$ cat src/rtl/fpa_pkg.sv
// Shared definitions for the parametrised floating-point add/subtract pipeline:
// rounding-mode codes, flag bit positions, width helpers and stage payload types.
package fpa_pkg;

  localparam logic [1:0] RM_RNE = 2'b00;
  localparam logic [1:0] RM_RTZ = 2'b01;
  localparam logic [1:0] RM_RDN = 2'b10;
  localparam logic [1:0] RM_RUP = 2'b11;

  // Flags = {invalid, overflow, underflow, inexact, zero}
  localparam int FLG_INV  = 4;
  localparam int FLG_OVF  = 3;
  localparam int FLG_UNF  = 2;
  localparam int FLG_NX   = 1;
  localparam int FLG_ZERO = 0;

  localparam int GRD_W = 3;

  function automatic int fpa_width(input int exp_w, input int frac_w);
    return 1 + exp_w + frac_w;
  endfunction

  function automatic int fpa_bias(input int exp_w);
    return (1 << (exp_w - 1)) - 1;
  endfunction

  function automatic int fpa_max_exp(input int exp_w);
    return (1 << exp_w) - 1;
  endfunction

  function automatic int fpa_guard_w();
    return GRD_W;
  endfunction

  typedef struct packed {
    logic nan;
    logic invalid;
    logic inf;
    logic inf_sign;
  } fpa_special_t;

  typedef struct packed {
    logic         eff_sub;
    logic [1:0]   rm;
    fpa_special_t sp;
  } fpa_ctrl_t;

endpackage

$ cat src/rtl/fpa_norm_round.sv
// Combinational normalise/round stage: leading-zero count with gradual-underflow
// limit, G/R/S rounding per mode, overflow saturation and the special-case mux.
module fpa_norm_round
  import fpa_pkg::*;
#(
  parameter int EXP_W = 8,
  parameter int FRAC_W = 23,
  localparam int W = fpa_width(EXP_W, FRAC_W),
  localparam int SW = FRAC_W + 2 + GRD_W
) (
  input  logic             sign,
  input  logic [EXP_W-1:0] exp_in,
  input  logic [SW-1:0]    sum,
  input  fpa_ctrl_t        ctrl,
  output logic [W-1:0]     result,
  output logic [4:0]       flags
);

  localparam int MW = SW - 1;
  localparam int LZ_W = $clog2(SW) + 1;
  localparam int CW = (EXP_W + 1 > LZ_W) ? EXP_W + 1 : LZ_W;
  localparam int MAXE = fpa_max_exp(EXP_W);

  logic [CW-1:0] lz;
  logic          found;
  logic [CW-1:0] lim;
  logic [CW-1:0] sh;

  always_comb begin
    lz = '0;
    found = 1'b0;
    for (int i = MW - 1; i >= 0; i--) begin
      if (!found) begin
        if (sum[i]) found = 1'b1;
        else lz = lz + CW'(1);
      end
    end
  end

  // exp_in is always >= 1, so the shift never takes the exponent below 1
  assign lim = CW'(exp_in) - CW'(1);
  assign sh  = (lz < lim) ? lz : lim;

  logic [MW-1:0]     m;
  logic [EXP_W:0]    ex;
  logic [EXP_W:0]    ex_r;
  logic              up;
  logic              nx;
  logic [FRAC_W+1:0] mr;
  logic [FRAC_W-1:0] frac;
  logic              hidden;
  logic              ovf;
  logic              ovf_inf;
  logic              z_sign;

  always_comb begin
    m = '0;
    ex = '0;
    ex_r = '0;
    up = 1'b0;
    nx = 1'b0;
    mr = '0;
    frac = '0;
    hidden = 1'b0;
    ovf = 1'b0;
    ovf_inf = 1'b0;
    z_sign = sign;
    result = '0;
    flags = '0;

    if (sum[MW]) begin
      m  = {sum[MW:2], sum[1] | sum[0]};
      ex = (EXP_W+1)'(exp_in) + (EXP_W+1)'(1);
    end else begin
      m  = sum[MW-1:0] << sh;
      ex = (EXP_W+1)'(CW'(exp_in) - sh);
    end

    nx = |m[GRD_W-1:0];
    case (ctrl.rm)
      RM_RNE:  up = m[2] & (m[1] | m[0] | m[3]);
      RM_RTZ:  up = 1'b0;
      RM_RDN:  up = sign & nx;
      default: up = ~sign & nx;
    endcase

    mr = {1'b0, m[MW-1:GRD_W]} + (FRAC_W+2)'(up);
    if (mr[FRAC_W+1]) begin
      ex_r   = ex + (EXP_W+1)'(1);
      frac   = mr[FRAC_W:1];
      hidden = 1'b1;
    end else begin
      ex_r   = ex;
      frac   = mr[FRAC_W-1:0];
      hidden = mr[FRAC_W];
    end

    ovf = hidden & (ex_r >= (EXP_W+1)'(MAXE));
    ovf_inf = (ctrl.rm == RM_RNE) | ((ctrl.rm == RM_RUP) & ~sign) |
              ((ctrl.rm == RM_RDN) & sign);
    // An exact cancellation has no sign of its own; it follows the rounding mode
    if ((sum == '0) && ctrl.eff_sub) z_sign = (ctrl.rm == RM_RDN);

    result = {z_sign, (hidden ? ex_r[EXP_W-1:0] : {EXP_W{1'b0}}), frac};
    flags[FLG_NX]   = nx;
    flags[FLG_UNF]  = ~hidden & nx;
    flags[FLG_ZERO] = ~hidden & (frac == '0);

    if (ovf) begin
      result = ovf_inf ? {sign, {EXP_W{1'b1}}, {FRAC_W{1'b0}}}
                       : {sign, EXP_W'(MAXE - 1), {FRAC_W{1'b1}}};
      flags = '0;
      flags[FLG_OVF] = 1'b1;
      flags[FLG_NX]  = 1'b1;
    end
    if (ctrl.sp.inf) begin
      result = {ctrl.sp.inf_sign, {EXP_W{1'b1}}, {FRAC_W{1'b0}}};
      flags = '0;
    end
    if (ctrl.sp.nan) begin
      result = {1'b0, {EXP_W{1'b1}}, 1'b1, {(FRAC_W-1){1'b0}}};
      flags = '0;
      flags[FLG_INV] = ctrl.sp.invalid;
    end
  end

endmodule

$ cat src/rtl/fpa_pipeline_hs.sv
// Three-stage IEEE-754 add/subtract pipeline (align -> add -> normalise/round)
// with valid/ready backpressure, a sideband tag and a synchronous flush.
module fpa_pipeline_hs
  import fpa_pkg::*;
#(
  parameter int EXP_W = 8,
  parameter int FRAC_W = 23,
  parameter int TAG_W = 4,
  localparam int W = fpa_width(EXP_W, FRAC_W)
) (
  input  logic             Clk,
  input  logic             Clear,
  input  logic             Flush,
  input  logic             In_Valid,
  output logic             In_Ready,
  input  logic [W-1:0]     OpA,
  input  logic [W-1:0]     OpB,
  input  logic             Sub_Signal,
  input  logic [1:0]       Rm,
  input  logic [TAG_W-1:0] In_Tag,
  output logic             Out_Valid,
  input  logic             Out_Ready,
  output logic [W-1:0]     Result,
  output logic [TAG_W-1:0] Out_Tag,
  output logic [4:0]       Flags
);

  localparam int MW = FRAC_W + 1 + GRD_W;
  localparam int SW = MW + 1;

  // Handshake: a stage moves forward on a clock edge when its valid is set and the
  // stage after it is ready (empty, or moving on in the same edge); otherwise it
  // holds. Flush empties every stage and blocks acceptance in that cycle.
  logic rdy1, rdy2, rdy3, v1, v2, accept;

  assign rdy3     = !Out_Valid || Out_Ready;
  assign rdy2     = !v2 || rdy3;
  assign rdy1     = !v1 || rdy2;
  assign In_Ready = rdy1;
  assign accept   = In_Valid && rdy1 && !Flush;

  logic             a_s, b_s;
  logic [EXP_W-1:0] a_e, b_e, a_ee, b_ee, l_e, s_e, diff;
  logic [FRAC_W-1:0] a_f, b_f;
  logic [FRAC_W:0]  a_m, b_m, l_m, s_m;
  logic             a_big, l_s;
  logic [MW-1:0]    s_ext, s_shift, lost, s_al;
  logic             a_nan, b_nan, a_inf, b_inf, inf_inf;
  fpa_ctrl_t        ctrl_in;

  assign a_s  = OpA[W-1];
  assign b_s  = OpB[W-1] ^ Sub_Signal;
  assign a_e  = OpA[W-2:FRAC_W];
  assign b_e  = OpB[W-2:FRAC_W];
  assign a_f  = OpA[FRAC_W-1:0];
  assign b_f  = OpB[FRAC_W-1:0];
  assign a_ee = (a_e == '0) ? EXP_W'(1) : a_e;
  assign b_ee = (b_e == '0) ? EXP_W'(1) : b_e;
  assign a_m  = {|a_e, a_f};
  assign b_m  = {|b_e, b_f};

  // Exponent-then-fraction field order makes the raw compare a magnitude compare
  assign a_big = OpA[W-2:0] >= OpB[W-2:0];
  assign l_s   = a_big ? a_s : b_s;
  assign l_e   = a_big ? a_ee : b_ee;
  assign s_e   = a_big ? b_ee : a_ee;
  assign l_m   = a_big ? a_m : b_m;
  assign s_m   = a_big ? b_m : a_m;
  assign diff  = l_e - s_e;

  assign s_ext   = {s_m, {GRD_W{1'b0}}};
  assign s_shift = s_ext >> diff;
  assign lost    = s_ext & ~({MW{1'b1}} << diff);
  assign s_al    = {s_shift[MW-1:1], s_shift[0] | (|lost)};

  assign a_nan   = (&a_e) && (a_f != '0);
  assign b_nan   = (&b_e) && (b_f != '0);
  assign a_inf   = (&a_e) && (a_f == '0);
  assign b_inf   = (&b_e) && (b_f == '0);
  assign inf_inf = a_inf && b_inf && ctrl_in.eff_sub;

  assign ctrl_in.eff_sub     = Sub_Signal ^ OpA[W-1] ^ OpB[W-1];
  assign ctrl_in.rm          = Rm;
  assign ctrl_in.sp.nan      = a_nan || b_nan || inf_inf;
  assign ctrl_in.sp.invalid  = (a_nan && !a_f[FRAC_W-1]) || (b_nan && !b_f[FRAC_W-1]) || inf_inf;
  assign ctrl_in.sp.inf      = (a_inf || b_inf) && !ctrl_in.sp.nan;
  assign ctrl_in.sp.inf_sign = a_inf ? a_s : b_s;

  logic             s1_sign, s2_sign;
  logic [EXP_W-1:0] s1_exp, s2_exp;
  logic [MW-1:0]    s1_ml, s1_ms;
  logic [SW-1:0]    s2_sum, sum;
  fpa_ctrl_t        s1_ctrl, s2_ctrl;
  logic [TAG_W-1:0] s1_tag, s2_tag;
  logic [W-1:0]     nr_result;
  logic [4:0]       nr_flags;

  // The larger magnitude is always the minuend, so the difference never goes negative
  assign sum = s1_ctrl.eff_sub ? ({1'b0, s1_ml} - {1'b0, s1_ms})
                               : ({1'b0, s1_ml} + {1'b0, s1_ms});

  fpa_norm_round #(
    .EXP_W (EXP_W),
    .FRAC_W(FRAC_W)
  ) u_norm_round (
    .sign  (s2_sign),
    .exp_in(s2_exp),
    .sum   (s2_sum),
    .ctrl  (s2_ctrl),
    .result(nr_result),
    .flags (nr_flags)
  );

  always_ff @(posedge Clk or negedge Clear) begin
    if (!Clear) begin
      v1 <= 1'b0;
      v2 <= 1'b0;
      Out_Valid <= 1'b0;
      s1_sign <= 1'b0;
      s1_exp <= '0;
      s1_ml <= '0;
      s1_ms <= '0;
      s1_ctrl <= '0;
      s1_tag <= '0;
      s2_sign <= 1'b0;
      s2_exp <= '0;
      s2_sum <= '0;
      s2_ctrl <= '0;
      s2_tag <= '0;
      Result <= '0;
      Out_Tag <= '0;
      Flags <= '0;
    end else begin
      if (Flush) begin
        v1 <= 1'b0;
        v2 <= 1'b0;
        Out_Valid <= 1'b0;
      end else begin
        if (rdy1) v1 <= In_Valid;
        if (rdy2) v2 <= v1;
        if (rdy3) Out_Valid <= v2;
      end
      if (accept) begin
        s1_sign <= l_s;
        s1_exp <= l_e;
        s1_ml <= {l_m, {GRD_W{1'b0}}};
        s1_ms <= s_al;
        s1_ctrl <= ctrl_in;
        s1_tag <= In_Tag;
      end
      if (v1 && rdy2 && !Flush) begin
        s2_sign <= s1_sign;
        s2_exp <= s1_exp;
        s2_sum <= sum;
        s2_ctrl <= s1_ctrl;
        s2_tag <= s1_tag;
      end
      if (v2 && rdy3 && !Flush) begin
        Result <= nr_result;
        Out_Tag <= s2_tag;
        Flags <= nr_flags;
      end
    end
  end

endmodule

$ cat config.mk
export PLATFORM = asap7
export DESIGN_NAME = fpa_pipeline_hs
export DESIGN_NICKNAME = d
export VERILOG_FILES = /design/src/rtl/fpa_pkg.sv /design/src/rtl/fpa_norm_round.sv /design/src/rtl/fpa_pipeline_hs.sv
export SDC_FILE = /design/constraint.sdc
export NUM_CORES = 1
export LEC_CHECK = 0
export ABC_AREA = 1
export BUFFER_PORTS_ARGS = -buffer_cell BUFx2_ASAP7_75t_R
export CAP_MARGIN = 20
export CORE_MARGIN = 1.2
export CORE_UTILIZATION = 56
export CORNER = TC
export CTS_CLUSTER_DIAMETER = 50
export DETAILED_ROUTE_END_ITERATION = 16
export PLACE_DENSITY_LB_ADDON = 0.15
export SLEW_MARGIN = 15
export SYNTH_ARGS = -nofsm -noshare
export SYNTH_HDL_FRONTEND = slang
export SYNTH_SLANG_ARGS = --single-unit
$ cat constraint.sdc
# times in ps, capacitances in fF
create_clock -name Clk -period 2360 [get_ports Clk]
set_input_delay 236 -clock Clk [delete_from_list [all_inputs] [get_ports Clk]]
set_output_delay 236 -clock Clk [all_outputs]
set_load 2 [all_outputs]
# Yosys cells after proc, flatten, opt, wreduce, memory -nomap -nowiden
# Cells that the tools add are included.
# W data, S select, Z words.
[totals]
ff_bits = 163
latch_bits = 0
ram_bits = 0
romBits = 0
output_inout_bits = 43
wordCells = 275
mem_count = 0
[classes]
addsub = 34
mul = 0
n_div = 0
order_cmp = 3
n_eq_ne = 3
n_shift = 3
n_mux = 135
bitwise = 21
reduce_logical = 49
[ops]
columns = ["op", "count"]
rows = [
  ["$mux W9", 55],
  ["$add A9 B1 Y9 const B", 26],
  ["$mux W32", 3],
  ["$mux W24", 3],
  ["$logic_not A23 Y1", 3],
  ["$mux W1", 62],
  ["$reduce_bool A23 Y1", 2],
  ["$mux W8", 5],
  ["$ge A31 B31 Y1", 1],
  ["$add A27 B27 Y28", 1],
  ["$logic_not A28 Y1", 1],
  ["$mux W28", 1],
  ["$sub A27 B27 Y28", 1],
  ["$and A27 B27 Y27", 1],
  ["$mux W27", 1],
  ["$not A27 Y27", 1],
  ["$reduce_or A27 Y1", 1],
  ["$shl A27 B8 Y27 const A", 1],
  ["$shl A27 B9 Y27", 1],
  ["$shr A27 B8 Y27", 1],
  ["$add A24 B1 Y25", 1],
  ["$mux W23", 1],
  ["$logic_and A1 B1 Y1", 16],
  ["$logic_not A8 Y1", 2],
  ["other kinds (23)", 57],
]

# Depth between registers and ports, before layout
# Gate-level depths: netlist of the first run.
[depth]
depth_word = 94
mapped_depth = 39
depth_no_buf = 36

# Hierarchy
# From an unflattened synthesis of the first run, not the netlist that was laid out.
[unflattened]
hier_cells = 2890
hier_area_um2 = 319.419
[modules_own_cells]
columns = ["module", "n_inst", "cells_each", "area_each_um2", "seq_area_each_um2"]
rows = [
  ["fpa_pipeline_hs", 1, 1836, 212.358, 61.790],
  ["fpa_norm_round", 1, 1054, 107.061, 0.000],
]

# Worst setup path before layout of the first run
# OpenSTA, ideal clock, no wires.
[synth_path]
kind = "register to register"
from = "reg s2_sum[26]"
to = "reg Result[7]"
setup_time_ps = 27.5
t_arrival_ps = 983.8
slack_ps = 1348.7
path_stages_with_launch = 36
n_path_buf = 4
period_less_slack_ps = 1011.3
cell_sequence = "DFFASRHQNx1 -> NAND2x2 -> NOR2x2 -> NAND3x2 -> NOR3x2 -> NAND3x2 -> NAND2x1 -> OAI21x1 -> XOR2x2 -> NAND3x1 -> NOR2x1 -> OAI21x1 -> BUFx6f -> NAND2x1 -> OAI21x1 -> BUFx3 -> BUFx6f -> NOR2x1 -> OR3x2 -> FAx1 -> INVx1 -> MAJx2 -> AOI21x1 -> AO221x1 -> FAx1 -> NOR2x1 -> AND3x1 -> XNOR2x2 -> NAND2x1 -> OA21x2 -> INVx1 -> OAI21x1 -> NAND2x2 -> BUFx3 -> AND2x2 -> OAI22x1"
[synth_via]
elab_chain_cells = 94
[synth_rtl]
columns = ["element", "line_no", "text"]
rows = [
  ["from (decl)", "fpa_pipeline_hs.sv:92", "logic [SW-1:0] s2_sum, sum;"],
  ["from (signal assigned)", "fpa_pipeline_hs.sv:154", "s2_sum <= sum;"],
  ["$mux W1", "fpa_norm_round.sv:34", "if (sum[i]) found = 1'b1;"],
  ["$add A1 B1 Y2", "fpa_norm_round.sv:35", "else lz = lz + CW'(1);"],
  ["$mux W9", "fpa_norm_round.sv:34", ""],
  ["$mux W9", "fpa_norm_round.sv:33", "if (!found) begin"],
  ["$add A9 B1 Y9", "fpa_norm_round.sv:35", ""],
  ["$mux W9", "fpa_norm_round.sv:34", ""],
  ["$mux W9", "fpa_norm_round.sv:33", ""],
  ["$add A9 B1 Y9", "fpa_norm_round.sv:35", ""],
  ["[78 not listed]", "n/a", ""],
  ["$pmux W1 S3", "fpa_norm_round.sv:80", "case (ctrl.rm)"],
  ["$add A24 B1 Y25", "fpa_norm_round.sv:87", "mr = {1'b0, m[MW-1:GRD_W]} + (FRAC_W+2)'(up);"],
  ["$mux W9", "fpa_norm_round.sv:88", "if (mr[FRAC_W+1]) begin"],
  ["$ge A9 B8 Y1", "fpa_norm_round.sv:98", "ovf = hidden & (ex_r >= (EXP_W+1)'(MAXE));"],
  ["$and A1 B1 Y1", "fpa_norm_round.sv:98", ""],
  ["$mux W32 (*)", "fpa_norm_round.sv:109", "if (ovf) begin"],
  ["$mux W32 (*)", "fpa_norm_round.sv:116", "if (ctrl.sp.inf) begin"],
  ["$mux W32 (*)", "fpa_norm_round.sv:120", "if (ctrl.sp.nan) begin"],
  ["to (signal assigned)", "fpa_pipeline_hs.sv:159", "Result <= nr_result;"],
  ["to (decl)", "fpa_pipeline_hs.sv:23", "output logic [W-1:0] Result,"],
]
# Every way passes the cells marked *; elsewhere a longest branch is shown, timed or not.
# A chain may end at the register's enable or synchronous reset.

# Worst setup path after layout of the first run
[layout_path]
from = "reg s2_sum[24]"
to = "reg Result[23]"
[layout_via]
elab_chain_cells = 89
[layout_rtl]
columns = ["element", "line_no"]
rows = [
  ["$mux W9", "fpa_norm_round.sv:34"],
  ["$mux W9", "fpa_norm_round.sv:33"],
  ["$add A9 B1 Y9", "fpa_norm_round.sv:35"],
  ["$mux W9", "fpa_norm_round.sv:34"],
  ["$mux W9", "fpa_norm_round.sv:33"],
  ["$add A9 B1 Y9", "fpa_norm_round.sv:35"],
  ["$mux W9", "fpa_norm_round.sv:34"],
  ["$mux W9", "fpa_norm_round.sv:33"],
  ["[73 not listed]", "n/a"],
  ["$pmux W1 S3", "fpa_norm_round.sv:80"],
  ["$add A24 B1 Y25", "fpa_norm_round.sv:87"],
  ["$mux W9", "fpa_norm_round.sv:88"],
  ["$ge A9 B8 Y1", "fpa_norm_round.sv:98"],
  ["$and A1 B1 Y1", "fpa_norm_round.sv:98"],
  ["$mux W32 (*)", "fpa_norm_round.sv:109"],
  ["$mux W32 (*)", "fpa_norm_round.sv:116"],
  ["$mux W32 (*)", "fpa_norm_round.sv:120"],
]
# Marks and branches as above.

==> flow_metrics.env, run 1 <==
export IMPL_drc=0
export IMPL_ys_ff_latch=163
export IMPL_grt_pass1_vias=19560
export IMPL_postRouteAntennaNets=0
export IMPL_cp_arrival_ps=1273
export IMPL_synth_top_cell_by_area="DFFASRHQNx1"
export IMPL_p_sw_share_pct=54.41
export IMPL_grt_max_degree=99
export IMPL_diodes=0
export IMPL_hold_violations=0
export IMPL_hold_path_end="Result[14]"
export IMPL_worst_path_max_fanout=26
export IMPL_synth_main_ff_cell="DFFASRHQNx1"
export IMPL_initial_core_util_pct=57.06
export IMPL_post_cts_resized=0
export IMPL_cts_tree="built"
export IMPL_async_reset_ff_share_pct=100.0
export IMPL_cts_buffers=17
export IMPL_synth_area_sq_um=277.0
export IMPL_num_fill_cells=2760
export IMPL_critPathCaptureType="flip-flop"
export IMPL_status="complete, no violations"
export IMPL_hold_class="flip-flop to flip-flop"
export IMPL_p_clk_share_pct=12.4
export IMPL_dr_pass1_iters=4
export IMPL_wl_m3_microns=3646
export IMPL_wl_per_cell_microns=2.339
export IMPL_worst_setup_path_type="flip-flop to flip-flop"
export IMPL_p_seq_share_pct=15.8
export IMPL_hold_depth=1
export IMPL_synth_comb_area_leader="compound AO/OA/AOI/OAI gates"
export IMPL_cp_slowest_stage_delay_ps=83
export IMPL_placed_area_sq_um=290.8
export IMPL_r2r_slack_ps=1147
export IMPL_ios=119
export IMPL_timing_setup_tns_ps=0
export IMPL_cts_sinks=163
export IMPL_slowest_stage="NOR2x2"
export IMPL_yosysSeqAreaShare_pct=22.31
export IMPL_p_int_w=0.0003621
export IMPL_hpwl_microns=5452
export IMPL_place_ws_ps=1084
export IMPL_drive_above_1_share_pct=18.07
export IMPL_netlist_top_cells_count="382 x INVx1, 308 x NOR2x1, 264 x AO21x1"
export IMPL_setup_viol=0
export IMPL_slew_violations=0
export IMPL_total_power_w=0.0007947
export IMPL_synth_xor_area_share_pct=4.748
export IMPL_yosysWarnings=1
export IMPL_finalWeightedCongestion=0.6307
export IMPL_power_switching_w=0.0004325
export IMPL_cts_root_buffer="BUFx8"
export IMPL_clock_skew_final_ps=11.77
export IMPL_drv_cap=0
export IMPL_fp_row_count=81
export IMPL_dieArea_sq_um=607.1
export IMPL_die_height_microns=24.64
export IMPL_nets=2758
export IMPL_rr_worst_depth=33
export IMPL_cts_setup_buffers=0
export IMPL_core_area_sq_um=485.4
export IMPL_drt_iter0_drc=498
export IMPL_max_slew_worst_pin_slew_ps=259.8
export IMPL_required_ps=2420
export IMPL_timing_rr_start="s2_sum[24]"
export IMPL_grt_usage_pct=13.24
export IMPL_min_period_ps=1213
export IMPL_clockBufferDepth=2
export IMPL_setup_slack_ps=1147
export IMPL_h_tree_depth=4
export IMPL_die_width_microns=24.64
export IMPL_fin_util_pct=61.76
export IMPL_yosysMostFrequentCell="INVx1"
export IMPL_viasPerCell=7.644
export IMPL_power_frac_comb_pct=71.8
export IMPL_critPathLaunchType="flip-flop"
export IMPL_netlist_instances=2464
export IMPL_synth_area_leaders="DFFASRHQNx1 22%, OAI21x1 9.9%, NOR2x1 9.7%"
export IMPL_grt_overflow=0
export IMPL_final_cell_area_sq_um=299.8
export IMPL_synth_cell_types=44
export IMPL_leakage_nw=207.2
export IMPL_clkLatencyLatePin_ps=88
export IMPL_fmax_mhz=824.3
export IMPL_period_share_pct=51.41
export IMPL_yosys_area_share_simple_pct=30.09
export IMPL_synth_top_cell_area_share_pct=22.31
export IMPL_min_from="Result[14]"
export IMPL_cts_hold_buf=0
export IMPL_ir_drop_mv=1.133
export IMPL_synthAdderAreaFrac_pct=0.8212
export IMPL_maxSlewHeadroom_pct=18.81
export IMPL_wl_m2_microns=2278
export IMPL_synth_compound_area_share_pct=32.89
export IMPL_clk_pin_slew_ps=15
export IMPL_wl_microns=6669
export IMPL_powerDensity_nw_per_um2=2651
export IMPL_cpMostUsedCell="NOR2x1"
export IMPL_syn_area_per_cell_sq_um=0.1124
export IMPL_rsz0062_at_grt="false"
export IMPL_wl_m4_microns=577
export IMPL_grt_pass1_wl_microns=10390
export IMPL_syn_to_final_growth_pct=8.228
export IMPL_vias=21790
export IMPL_r2r_end="Result[23]"
export IMPL_portBuffers=118
[final cells by class]
type	count	area (sq um)	share of cell area [%]
multi-input combinational	1807	189.9	63.35
sequential	163	61.79	20.61
inverter	388	17.12	5.710
timing repair buffer	136	10.44	3.482
tie	163	7.130	2.378
clock buffer	17	5.307	1.770
tap	162	4.724	1.576
clock inverter	15	3.368	1.124
[registers in the layout (all words and copies together), names as in the netlist]
signal	flops
Result	32
s2_sum	28
s1_ms	27
s1_ml	24
s1_exp	8
s2_exp	8
s1_ctrl	7
s2_ctrl	7
Flags	5
Out_Tag	4
s1_tag	4
s2_tag	4
Out_Valid	1
s1_sign	1
s2_sign	1
v1	1
v2	1
[worst max path at each step]
stage	endpoint	startpoint	cells after the start	slack [ps]
2_1_floorplan	Result[7]	s2_sum[26]	35	1349
3_3_place_gp	Result[23]	s2_sum[24]	32	1111
3_5_place_dp	Result[23]	s2_sum[24]	32	1084
4_1_cts	Result[23]	s2_sum[24]	32	1083
5_1_grt	Result[23]	s2_sum[24]	33	1104
6_report	Result[23]	s2_sum[24]	33	1147
[per-stage QoR]
step	std cells	hold slack [ps]
6_report	2851	57.46
2_1_floorplan	2626	55.00
5_1_grt	2851	57.87
3_3_place_gp	2817	57.82
3_5_place_dp	2817	57.55
4_1_cts	2849	57.32
[power by group through the flow]
stage / clock network [W] / registers (W) / logic, W
after floorplan: 0 / 0.000122 / 0.000501
after global placement: 0 / 0.000127 / 0.000560
after detailed placement: 0 / 0.000127 / 0.000565
after CTS: 0.0000994 / 0.000126 / 0.000566
after global routing: 0.000102 / 0.000127 / 0.000594
final: 0.0000986 / 0.000126 / 0.000570
[kinds of logic after synthesis]
logic type / count (synthesis)
fa+ha+maj: 14
compound gates: 834
other cells: 1
flops: 163
buf+inv: 493
xor+xnor: 82
simple gates: 877
[routing by layer]
layer	part of all wire, %	global-route usage, %
M3	55	29.95
M6	0	0
M7	0	0
M4	8.7	2.706
M2	34	28.42
M5	2.5	2.785
[critical path: cells and delay by family, from the launching register on]
kind                     cells  cell delay (ps)
XOR/XNOR                     3              111
buffers and inverters        3               59
flip-flops                   1               83
AO/OA/AOI/OAI                9              288
adder cells (fa/ha/maj)      1               40
AND/OR/NAND/NOR             17              585
[cell usage in the layout, fill, tap and decap left out, drive strengths merged, types with 116 or more instances in the layout]
cell type | netlist | layout
INV | 388 | 396
BUF | 105 | 153
NOR2 | 315 | 315
AND2 | 116 | 116
NAND2 | 250 | 250
AO21 | 264 | 264
AOI21 | 171 | 171
OAI21 | 236 | 236
TIEHI | 1 | 163
DFFASRHQN | 163 | 163
No activity file was read; power rests on OpenSTA's default activity.
==> inputs of run 2 (changes only) <==
==> constraint.sdc (replaced) <==
# times in ps, capacitances in fF
create_clock -name Clk -period 1195 [get_ports Clk]
set_input_delay 119.5 -clock Clk [delete_from_list [all_inputs] [get_ports Clk]]
set_output_delay 119.5 -clock Clk [all_outputs]
set_load 2 [all_outputs]
==> flow_metrics.env, run 2 (synthesized netlist as in run 1, its figures left out) <==
export IMPL_cp_slowest_stage_delay_ps=81
export IMPL_fmax_mhz=860.1
export IMPL_wl_per_cell_microns=2.327
export IMPL_setup_viol=0
export IMPL_cts_hold_buf=0
export IMPL_leakage_nw=207.8
export IMPL_die_height_microns=24.64
export IMPL_die_width_microns=24.64
export IMPL_final_cell_mix="380 x INVx1, 308 x NOR2x1, 264 x AO21x1, 244 x NAND2x1, 236 x OAI21x1"
export IMPL_seq_area_sq_um=61.79
export IMPL_final_common_cell="INVx1"
export IMPL_clock_skew_final_ps=8.079
export IMPL_drv_cap=0
export IMPL_portBuffers=118
export IMPL_h_tree_depth=4
export IMPL_finalWeightedCongestion=0.6343
export IMPL_maxSlewHeadroom_pct=29.52
export IMPL_path_buf_inv=3
export IMPL_largest_register_ff_count=32
export IMPL_clockBufferDepth=2
export IMPL_clk_pin_slew_ps=16
export IMPL_cts_buffers=17
export IMPL_num_fill_cells=2718
export IMPL_multi_input_area_sq_um=189.9
export IMPL_initial_core_util_pct=57.06
export IMPL_powerDensity_nw_per_um2=5211
export IMPL_timing_setup_tns_ps=0
export IMPL_min_period_ps=1163
export IMPL_clkLatencyLatePin_ps=84
export IMPL_cts_root_buffer="BUFx8"
export IMPL_vias=21660
export IMPL_critPathTopFamily="simple AND/OR/NAND/NOR gates"
export IMPL_diodes=0
export IMPL_grt_overflow=0
export IMPL_worst_path_max_fanout=14
export IMPL_cp_arrival_ps=1215
export IMPL_critPathLaunchType="flip-flop"
export IMPL_syn_to_final_growth_pct=8.317
export IMPL_worst_setup_path_type="flip-flop to flip-flop"
export IMPL_cts_sinks=163
export IMPL_cts_tree="built"
export IMPL_ios=119
export IMPL_drt_iter0_drc=405
export IMPL_cts_setup_buffers=0
export IMPL_nets=2765
export IMPL_slew_violations=0
export IMPL_drc=0
export IMPL_wl_microns=6651
export IMPL_grt_usage_pct=13.13
export IMPL_period_share_pct=97.29
export IMPL_placed_area_sq_um=291.5
export IMPL_drive_above_1_share_pct=18.29
export IMPL_core_area_sq_um=485.4
export IMPL_status="complete, no violations"
export IMPL_hpwl_microns=5482
export IMPL_fp_row_count=81
export IMPL_final_cell_area_sq_um=300.0
export IMPL_grt_pass1_vias=19540
export IMPL_hold_violations=0
export IMPL_regMostFlops="Result"
export IMPL_post_cts_resized=0
export IMPL_postRouteAntennaNets=0
export IMPL_ir_drop_mv=2.112
export IMPL_critPathCaptureType="flip-flop"
export IMPL_viasPerCell=7.577
export IMPL_grt_max_degree=94
export IMPL_grt_pass1_wl_microns=10340
export IMPL_hold_class="input pin to flip-flop"
export IMPL_dr_pass1_iters=5
export IMPL_slowest_stage="DFFASRHQNx1"
export IMPL_required_ps=1248
export IMPL_max_slew_worst_pin_slew_ps=225.6
export IMPL_rsz0062_at_grt="false"
export IMPL_dieArea_sq_um=607.1
export IMPL_top_regs="Result x32, s2_sum x28, s1_ms x27"
-- run 2: cell types whose count changed in the layout (fill, tap and decap cells not counted), sizes merged --
cell / previous run / this run
BUF: 153 / 162
CKINVDC: 7 / 5
-- run 2: area by class of cell --
class / instances / share of cell area (%)
clock buffers: 19 / 1.886
clock inverters: 13 / 0.8067
inverters: 388 / 5.705
multi-input cells: 1807 / 63.29
flip-flops and latches: 163 / 20.60
well taps: 162 / 1.575
tie cells: 163 / 2.376
repair buffers: 143 / 3.761
-- run 2: layer usage --
metal  part of all wire (%)  GRT usage (%)  up-vias  wire length [microns]
M7                        0              0        -                      0
M6                        0              0        0                      0
M5                      1.8          2.252        0                    119
M4                      7.9          2.391       94                    523
M3                       55          30.05     1199                   3663
M2                       35          28.52    11990                   2345
M1                        -              -     8373                      -
-- run 2: worst reg2reg max path, delay by kind of cell (launching register included) --
| family | cells | stage delay, ps |
|---|---|---|
| and+or+nand+nor | 17 | 502 |
| DFF | 1 | 81 |
| xor gates and xnor gates | 3 | 111 |
| adders and majority gates | 1 | 40 |
| AOI/OAI and AO/OA | 9 | 319 |
| buffers and inverters | 3 | 79 |
-- run 2: metrics by stage --
step,hold slack (ps),total power [W],setup WS (ps),cells,util [%]
floorplan,55.00,0.001229,183.7,2626,-
global placement,57.40,0.001359,87.85,2825,60.06
detailed placement,57.42,0.001369,61.45,2825,60.06
CTS,52.30,0.001557,51.04,2857,61.72
global route,51.72,0.001618,2.181,2858,61.81
finish,57.93,0.001563,32.34,2858,61.81
-- run 2: power by group --
group | internal, W | total (W) | switching [W]
Clock | 0.000107 | 0.000187 | 0.0000795
Sequential | 0.000198 | 0.000249 | 0.0000511
Combinational | 0.000412 | 0.00113 | 0.000716
-- run 2: path summary, 6_finish.rpt --
check / cells after the start / slack, ps / end / from
max reg2reg: 33 / 32 / Result[1] / s2_sum[26]
max: 33 / 32 / Result[1] / s2_sum[26]
min reg2reg: 1 / 58 / Result[2] / Result[2]
max in group asynchronous: 3 / 956 / s2_ctrl[3] / Clear
min in group asynchronous: 1 / 65 / s1_exp[1] / Clear
min: 2 / 58 / s1_tag[0] / In_Tag[0]
==> inputs of run 3 (changes only) <==
--- a/config.mk
+++ b/config.mk
@@ -13,6 +13,7 @@
 export CORNER = TC
 export CTS_CLUSTER_DIAMETER = 50
 export DETAILED_ROUTE_END_ITERATION = 16
+export MAX_ROUTING_LAYER = M5
 export PLACE_DENSITY_LB_ADDON = 0.15
 export SLEW_MARGIN = 15
 export SYNTH_ARGS = -nofsm -noshare
==> flow_metrics.env, run 3 (synthesized netlist as in run 1, its figures left out) <==
export IMPL_top_regs="Result x32, s2_sum x28, s1_ms x27"
export IMPL_ir_drop_mv=2.089
export IMPL_stdcell_count=2859
export IMPL_syn_to_final_growth_pct=8.512
export IMPL_clk_pin_slew_ps=15
export IMPL_grt_overflow=0
export IMPL_cts_tree="built"
export IMPL_dieArea_sq_um=607.1
export IMPL_diodes=0
export IMPL_drt_iter0_drc=449
export IMPL_cts_buffers=17
export IMPL_worst_setup_path_type="flip-flop to flip-flop"
export IMPL_postRouteAntennaNets=0
export IMPL_slew_violations=0
export IMPL_worst_path_max_fanout=14
export IMPL_clockBufferDepth=2
export IMPL_cts_setup_buffers=0
export IMPL_setup_worst_path_end="Result[2]"
export IMPL_drc=0
export IMPL_rr_worst_depth=33
export IMPL_fin_util_pct=61.92
export IMPL_drive_above_1_share_pct=18.32
export IMPL_slowest_stage="DFFASRHQNx1"
export IMPL_num_fill_cells=2728
export IMPL_required_ps=1251
export IMPL_total_power_w=0.001563
export IMPL_wl_m2_microns=2317
export IMPL_wl_microns=6648
export IMPL_regMostFlops="Result"
export IMPL_grt_pass1_vias=19640
export IMPL_cp_slowest_stage_delay_ps=80
export IMPL_die_height_microns=24.64
export IMPL_fmax_mhz=867.1
export IMPL_placedCellCount=2823
export IMPL_timing_setup_tns_ps=0
export IMPL_hold_violations=0
export IMPL_largest_register_ff_count=32
export IMPL_die_width_microns=24.64
export IMPL_r2r_slack_ps=42
export IMPL_ios=119
export IMPL_nets=2766
export IMPL_timing_rr_start="s2_sum[24]"
export IMPL_h_tree_depth=4
export IMPL_cp_num_cells=33
export IMPL_grt_usage_pct=17.28
export IMPL_leakage_nw=208.7
export IMPL_seq_area_sq_um=61.79
export IMPL_wl_per_cell_microns=2.325
export IMPL_cts_sinks=163
export IMPL_setup_worst_path_start="s2_sum[24]"
export IMPL_critPathCaptureType="flip-flop"
export IMPL_clock_skew_final_ps=9.856
export IMPL_final_common_cell="INVx1"
export IMPL_hold_class="input pin to flip-flop"
export IMPL_viasPerCell=7.573
export IMPL_grt_pass1_wl_microns=10390
export IMPL_cp_arrival_ps=1209
export IMPL_status="complete, no violations"
export IMPL_critPathTopFamily="simple AND/OR/NAND/NOR gates"
export IMPL_min_period_ps=1153
export IMPL_post_cts_resized=0
export IMPL_dr_pass1_iters=5
export IMPL_cts_root_buffer="BUFx8"
export IMPL_wl_m4_microns=545
export IMPL_path_buf_inv=3
export IMPL_r2r_end="Result[2]"
export IMPL_vias=21650
export IMPL_portBuffers=118
export IMPL_clkLatencyLatePin_ps=86
export IMPL_critPathLaunchType="flip-flop"
export IMPL_rsz0062_at_grt="false"
export IMPL_finalWeightedCongestion=0.7059
export IMPL_maxSlewHeadroom_pct=21.62
export IMPL_period_share_pct=96.50
export IMPL_setup_viol=0
export IMPL_cts_hold_buf=0
export IMPL_wl_m3_microns=3657
export IMPL_core_area_sq_um=485.4
export IMPL_initial_core_util_pct=57.06
export IMPL_multi_input_area_sq_um=189.9
export IMPL_hpwl_microns=5487
export IMPL_drv_cap=0
export IMPL_grt_max_degree=87
export IMPL_fp_row_count=81
export IMPL_cpMostUsedCell="NOR2x1"
export IMPL_powerDensity_nw_per_um2=5199
export IMPL_final_cell_mix="380 x INVx1, 308 x NOR2x1, 264 x AO21x1, 244 x NAND2x1, 236 x OAI21x1"
export IMPL_max_slew_worst_pin_slew_ps=250.8
[run 3: power by group]
| group | switching, W | internal [W] |
|---|---|---|
| clock network | 0.0000787 | 0.000108 |
| registers | 0.0000511 | 0.000198 |
| logic | 0.000714 | 0.000413 |
| total | 0.000844 | 0.000718 |
[run 3: layout make-up]
class,instances,area share (%)
multi-input combinational,1807,63.18
sequential,163,20.56
inverter,388,5.695
timing repair buffer,144,3.939
tie,163,2.372
clock buffer,19,1.892
tap,162,1.572
clock inverter,13,0.7907
[run 3: worst min-delay path by stage]
stage / from / endpoint / slack [ps] / depth (start not counted)
after floorplan: Flags[3] / Flags[3] / 55 / 1
after global placement: Flags[3] / Flags[3] / 57 / 1
after detailed placement: Result[21] / Result[21] / 57 / 1
after CTS: In_Tag[2] / s1_tag[2] / 49 / 2
after global routing: In_Tag[0] / s1_tag[0] / 51 / 2
final: In_Tag[3] / s1_tag[3] / 56 / 2
[run 3: metrics by stage]
stage	cell area, sq um	setup slack [ps]	hold WS [ps]
floorplan	284.1	183.7	55.00
global placement	291.3	83.67	57.31
detailed placement	291.3	61.93	57.32
CTS	299.4	52.40	48.70
global route	300.6	7.048	50.95
finish	300.6	41.80	55.76
[run 3: per-layer routing]
| layer | vias to the layer above | share of wire (%) | GRT usage [%] |
|---|---|---|---|
| M2 | 12020 | 35 | 28.69 |
| M1 | 8375 | - | - |
| M4 | 116 | 8.2 | 2.574 |
| M5 | 0 | 1.9 | 2.317 |
| M7 | - | 0 | - |
| M6 | 0 | 0 | - |
| M3 | 1139 | 55 | 30.21 |
